`config.mk`:
```
export PLATFORM = asap7
export DESIGN_NAME = prog_ctr_stack
export DESIGN_NICKNAME = d
export VERILOG_FILES = /design/src/rtl/prog_ctr_stack.sv
export SDC_FILE = /design/constraint.sdc
export NUM_CORES = 1
export LEC_CHECK = 0
export ABC_AREA = 1
export BUFFER_PORTS_ARGS = -buffer_cell BUFx2_ASAP7_75t_R
export CORE_MARGIN = 1
export CORE_UTILIZATION = 55
export CORNER = BC
export CTS_CLUSTER_DIAMETER = 40
export CTS_CLUSTER_SIZE = 24
export DETAILED_ROUTE_END_ITERATION = 10
export GPL_ROUTABILITY_DRIVEN = 1
export GPL_TIMING_DRIVEN = 0
export HOLD_SLACK_MARGIN = 15.0
export PLACE_DENSITY = 0.77
export SLEW_MARGIN = 20
export SYNTH_ARGS = -nofsm -noshare
export SYNTH_HDL_FRONTEND = slang
export SYNTH_SLANG_ARGS = --single-unit
```
`constraint.sdc`:
```
# times in ps, capacitances in fF
create_clock -name Clk -period 610 [get_ports Clk]
set_input_delay 61 -clock Clk [delete_from_list [all_inputs] [get_ports Clk]]
set_output_delay 61 -clock Clk [all_outputs]
set_load 0.5 [all_outputs]
```
`src/rtl/prog_ctr_stack.sv`:
```
// -----------------------------------------------------------------------------
// prog_ctr_stack
//
// Program counter for the CPU fetch stage. It supports absolute and relative
// branches, unconditional jumps and stall. It also has a small hardware
// return-address stack for call and return.
//
// The priority applied at each rising edge (first match wins) is:
//   hold (Start=0) > stall > return > call > taken branch > increment.
// A call pushes PC+1 and jumps to Target. A return pops the top entry into PC.
// A call while the stack is full, or a return while it is empty, falls back
// to a plain increment and sets a sticky error flag. Only reset clears it.
//
// Ports:
//   Clk            clock, all state changes on the rising edge
//   Reset          synchronous, active-low reset
//   Start          1 = run, 0 = hold all state
//   Stall          1 = hold PC, stack and flags this cycle
//   BranchEn       branch instruction this cycle
//   Uncond         with BranchEn: take the branch regardless of ZeroFlag
//   ZeroFlag       ALU zero flag, qualifies a conditional branch
//   BranchRel      0 = absolute (Target), 1 = relative (PC + Offset)
//   Target         absolute branch / call destination
//   Offset         signed relative branch offset
//   CallEn         push PC+1 and jump to Target
//   RetEn          pop the stack into PC
//   ProgCtr        current program counter (registered)
//   StackCount     occupied return-stack entries
//   StackOverflow  sticky: call attempted while the stack was full
//   StackUnderflow sticky: return attempted while the stack was empty
// -----------------------------------------------------------------------------
module prog_ctr_stack #(
    parameter int PC_W        = 10,
    parameter int OFF_W       = 8,
    parameter int STACK_DEPTH = 4,
    parameter int RESET_PC    = 0
) (
    input  logic                               Clk,
    input  logic                               Reset,
    input  logic                               Start,
    input  logic                               Stall,
    input  logic                               BranchEn,
    input  logic                               Uncond,
    input  logic                               ZeroFlag,
    input  logic                               BranchRel,
    input  logic [PC_W-1:0]                    Target,
    input  logic [OFF_W-1:0]                   Offset,
    input  logic                               CallEn,
    input  logic                               RetEn,
    output logic [PC_W-1:0]                    ProgCtr,
    output logic [$clog2(STACK_DEPTH+1)-1:0]   StackCount,
    output logic                               StackOverflow,
    output logic                               StackUnderflow
);

    localparam int CNT_W = $clog2(STACK_DEPTH + 1);
    localparam int PTR_W = $clog2(STACK_DEPTH);
    localparam logic [CNT_W-1:0] DEPTH_C = CNT_W'(STACK_DEPTH);

    logic [PC_W-1:0]  pc_reg, pc_next;
    logic [CNT_W-1:0] cnt_reg, cnt_next;
    logic             ovf_reg, ovf_next;
    logic             unf_reg, unf_next;
    logic             push;

    // Return-address storage. Its contents are don't-care after reset
    // because StackCount alone decides which entries are valid.
    logic [PC_W-1:0]  stack_mem [STACK_DEPTH];

    logic [PC_W-1:0]  pc_inc;
    logic [PC_W-1:0]  off_ext;
    logic [PC_W-1:0]  stack_top;
    logic [PTR_W-1:0] wr_idx;
    logic [PTR_W-1:0] rd_idx;

    assign pc_inc  = pc_reg + PC_W'(1);
    // Sign-extend the offset to PC width. The add below then wraps
    // naturally in PC_W bits, in both directions.
    assign off_ext = PC_W'($signed(Offset));

    // The next free slot is the current count. The top entry sits one
    // below it. Both indices are only used when in range: push needs a
    // non-full stack, and pop needs a non-empty stack.
    assign wr_idx    = PTR_W'(cnt_reg);
    assign rd_idx    = PTR_W'(cnt_reg - CNT_W'(1));
    assign stack_top = stack_mem[rd_idx];

    always_comb begin
        pc_next  = pc_reg;
        cnt_next = cnt_reg;
        ovf_next = ovf_reg;
        unf_next = unf_reg;
        push     = 1'b0;

        if (Start && !Stall) begin
            if (RetEn) begin
                if (cnt_reg != '0) begin
                    pc_next  = stack_top;
                    cnt_next = cnt_reg - CNT_W'(1);
                end else begin
                    pc_next  = pc_inc;
                    unf_next = 1'b1;
                end
            end else if (CallEn) begin
                if (cnt_reg < DEPTH_C) begin
                    push     = 1'b1;
                    pc_next  = Target;
                    cnt_next = cnt_reg + CNT_W'(1);
                end else begin
                    pc_next  = pc_inc;
                    ovf_next = 1'b1;
                end
            end else if (BranchEn && (Uncond || ZeroFlag)) begin
                pc_next = BranchRel ? (pc_reg + off_ext) : Target;
            end else begin
                pc_next = pc_inc;
            end
        end
    end

    always_ff @(posedge Clk) begin
        if (!Reset) begin
            pc_reg  <= PC_W'(RESET_PC);
            cnt_reg <= '0;
            ovf_reg <= 1'b0;
            unf_reg <= 1'b0;
        end else begin
            pc_reg  <= pc_next;
            cnt_reg <= cnt_next;
            ovf_reg <= ovf_next;
            unf_reg <= unf_next;
        end
    end

    // A stray write during reset is harmless, because reset clears the
    // count and so no entry stays valid.
    always_ff @(posedge Clk) begin
        if (push) begin
            stack_mem[wr_idx] <= pc_inc;
        end
    end

    assign ProgCtr        = pc_reg;
    assign StackCount     = cnt_reg;
    assign StackOverflow  = ovf_reg;
    assign StackUnderflow = unf_reg;

endmodule

```
==> results_dict.tcl <==
set metrics [dict create \
    finalHoldViolCount 0 \
    p_sw_share_pct 34.2 \
    tightestPinTransition_ps 59.6 \
    die_x_extent_um 12.2 \
    clk_latency_ps 47 \
    clk_path_buf_depth 2 \
    post-route-worst-setup-slack_ps 373 \
    number_of_inserted_filler_cells_in_the_final_layout 552 \
    ys_ff_latch 55 \
    crit_path_start_kind "flip-flop" \
    detailedPlace.worstSlack_ps 361 \
    routed-via-count 4230 \
    nets 555 \
    cts_inserted_buffers 5 \
    drtPass1Iterations 4 \
    postCtsResizedCells 0 \
    grt_overflow_total 0 \
    reg2regPathDepth 12 \
    power_frac_comb_pct 33.9 \
    crit-reg2reg-launch "ProgCtr[0]$_SDFFE_PN0P_" \
    pwr-share-seq_pct 47.9 \
    min_path_cells 2 \
    drive_gt1_share_pct 31.5 \
    design_area_um2 62.9 \
    timing.fmax_ghz 4.22 \
    async_reset_ff_share_pct 0 \
    drc 0 \
    routed_wirelength_um 1170 \
    die_area_um2 148 \
    setup_total_negative_slack_ps 0 \
    cts.sinks 55 \
    vias_in_the_first_global_route 4040 \
    syn2layout_area_growth_pct 10.6 \
    startpoint "ProgCtr[0]$_SDFFE_PN0P_" \
    max_stage_delay_ps 45 \
    maxCapViolations 0 \
    post_drt_wl_per_cell_um 1.95 \
    largest_net_degree_at_the_start_of_global_routing 19 \
    final.min_clock_period_ps 237 \
    worstPathCellList "BUFx6f, INVx2, AND2x4, FAx1, NOR2x1, OA21x2, INVx1, OAI21x1, OR2x2, AOI21x1, OAI21x1, AOI21x1" \
    p_int_mw 0.248 \
    power_per_unit_of_standard_cell_area_nw_per_um2 6000 \
    dominantRegCellSynth "DFFHQNx1_ASAP7_75t_R" \
    globalRouteTotalUtil_pct 9.94 \
    cp.arrival_ps 272 \
    syn-cell-area_um2 56.9 \
    place.gp.congestion 0.579 \
    initialDrtViolationCount 121 \
    floorplan.die.height_um 12.2 \
    finish.cell_count_without_fillers 601 \
    timing.critical_path.slowest_stage_cell "DFFHQNx1_ASAP7_75t_R" \
    postSynthAreaPerCell_um2 0.119 \
    yosys.area.top_type_share_pct 28.2 \
    synth_area_leader_cell "DFFHQNx1_ASAP7_75t_R" \
    synth.yosys.seq_area_share_pct 28.2 \
    placement.cell_area_um2 62.0 \
    routedLengthm2_um 459 \
    combined_flip_flop_and_latch_cell_area_um2 16.0 \
    antenna_cells_inserted 0 \
    boundaryPins 43 \
    clock_skew_ps 5.55 \
    leading_cell_types_by_total_area_after_synthesis "DFFHQNx1_ASAP7_75t_R 28%, AO21x1_ASAP7_75t_R 11%, NOR2x1_ASAP7_75t_R 8.1%" \
    core_region_area_um2 101 \
    yosysWarningCount 1 \
    p_clk_share_pct 18.2 \
    total_leakage_power_nw 38.8 \
    report.final.setup_viol 0 \
    cts_clk_pin_slew_worst_paths_ps 40 \
    routed_via_density 7.04 \
    synthCells 479 \
    h-tree-depth 2 \
    multi_input_area_um2 35.8 \
    critical_path.max_fanout 8 \
    worst_setup_path_class "flip-flop to flip-flop" \
    topRoutingLayerUsed "M5" \
    layout_worst_path_cycle_share_pct 38.8 \
    power_mw 0.377 \
    fp-row-count 37 \
    placement.io_buffers 40 \
    tritoncts "done" \
    syn_nets 508 \
    timing_max_transition_violations_final 0 \
    max_slew_headroom_pct 81.4 \
    placed_cells 593 \
    mostFrequentLayoutCells "74 x AO21x1_ASAP7_75t_R, 65 x INVx1_ASAP7_75t_R, 56 x BUFx2_ASAP7_75t_R" \
    required_time_at_the_worst_slack_endpoint_ps 645 \
    final_common_cell "AO21x1_ASAP7_75t_R" \
    routed-wl-m3_um 584 \
    worst_ir_drop_vdd_mv 2.03 \
    antenna_left 0 \
    timing.hold.worst.class "input pin to flip-flop" \
    dpl.hpwl_um 949 \
    dr_wl_m4_um 97 \
    critical_path.endpoint_type "flip-flop" \
    post-cts-setup-buffers 0 \
    power_switching_mw 0.129 \
    ctsHoldBuffers 0 \
    start_util_pct 56.4 \
    synth.lib_cells_used.distinct 38 \
    outcome "finished clean" \
    grt_first_pass_wirelength_um 1930 \
    hold_path_startpoint "Reset" \
    rsz0062_at_grt "no" \
    clk_root_buffer_cell "BUFx2_ASAP7_75t_R" \
]
-- kinds of logic after synthesis --
| logic type | count (synthesis) | synth area share [%] |
|---|---|---|
| simple gates | 129 | 22.4 |
| fa+ha+maj | 2 | 0.589 |
| buf+inv | 91 | 8.84 |
| xor+xnor | 21 | 5.92 |
| flops | 55 | 28.2 |
| compound gates | 181 | 34.1 |
-- through the flow --
stage / util, % / hold WS (ps)
after floorplan: - / 41.6
after global placement: 61.4 / 42.7
after detailed placement: 61.4 / 43.2
after CTS: 62.4 / 30.5
after global routing: 62.4 / 27.9
final: 62.4 / 31.1
-- registers in the layout (all words and copies together), names as in the netlist --
signal and flops:
ProgCtr 10, StackCount 3, StackOverflow 1, StackUnderflow 1, stack_mem 40
-- power by group through the flow --
stage | sequential [mW] | clock [mW] | combinational [mW]
2_1_floorplan | 0.185 | 0 | 0.110
3_3_place_gp | 0.186 | 0 | 0.126
3_5_place_dp | 0.186 | 0 | 0.127
4_1_cts | 0.181 | 0.0686 | 0.128
5_1_grt | 0.182 | 0.0731 | 0.134
6_report | 0.181 | 0.0686 | 0.128
-- cells in the mapped netlist, types with 6 or more instances --
library cell and instances:
AND2x2_ASAP7_75t_R 17, AND3x1_ASAP7_75t_R 14, AO21x1_ASAP7_75t_R 74, AO221x1_ASAP7_75t_R 6
AOI21x1_ASAP7_75t_R 29, BUFx2_ASAP7_75t_R 11, DFFHQNx1_ASAP7_75t_R 55, INVx1_ASAP7_75t_R 65
NAND2x1_ASAP7_75t_R 21, NAND2x2_ASAP7_75t_R 6, NOR2x1_ASAP7_75t_R 53, OA21x2_ASAP7_75t_R 29
OAI21x1_ASAP7_75t_R 26, XNOR2x2_ASAP7_75t_R 9, XOR2x2_ASAP7_75t_R 12
-- worst paths after layout --
| check | end | slack (ps) |
|---|---|---|
| setup / recovery | ProgCtr[8]$_SDFFE_PN0P_ | 373 |
| hold / removal | StackUnderflow$_SDFFE_PN0P_ | 31 |
| setup reg to reg | ProgCtr[8]$_SDFFE_PN0P_ | 373 |
| hold reg to reg | stack_mem[0][4]$_DFFE_PP_ | 45 |
-- worst max-delay path: cells and delay by family, from the launching register on --
family | cells | cell delay [ps]
and+or+nand+nor | 3 | 57
DFF | 1 | 45
adders and majority gates | 1 | 20
AOI/OAI and AO/OA | 5 | 62
buffers and inverters | 3 | 38
-- routing by layer --
layer | track usage [%] | vias up
M1 | - | 1676
M2 | 23.5 | 2284
M3 | 20.8 | 232
M4 | 1.50 | 38
M5 | 2.40 | 0
M6 | 0 | 0
M7 | 0 | -
-- area by class of cell --
type	count	area share, %
Sequential cell	55	25.5
Clock inverter	2	0.718
Buffer	20	2.90
Timing Repair Buffer	40	4.63
Clock buffer	6	0.765
Inverter	71	5.10
Multi-Input combinational cell	333	57.0
Tap cell	74	3.43
Power figures use the tool's default switching activity.
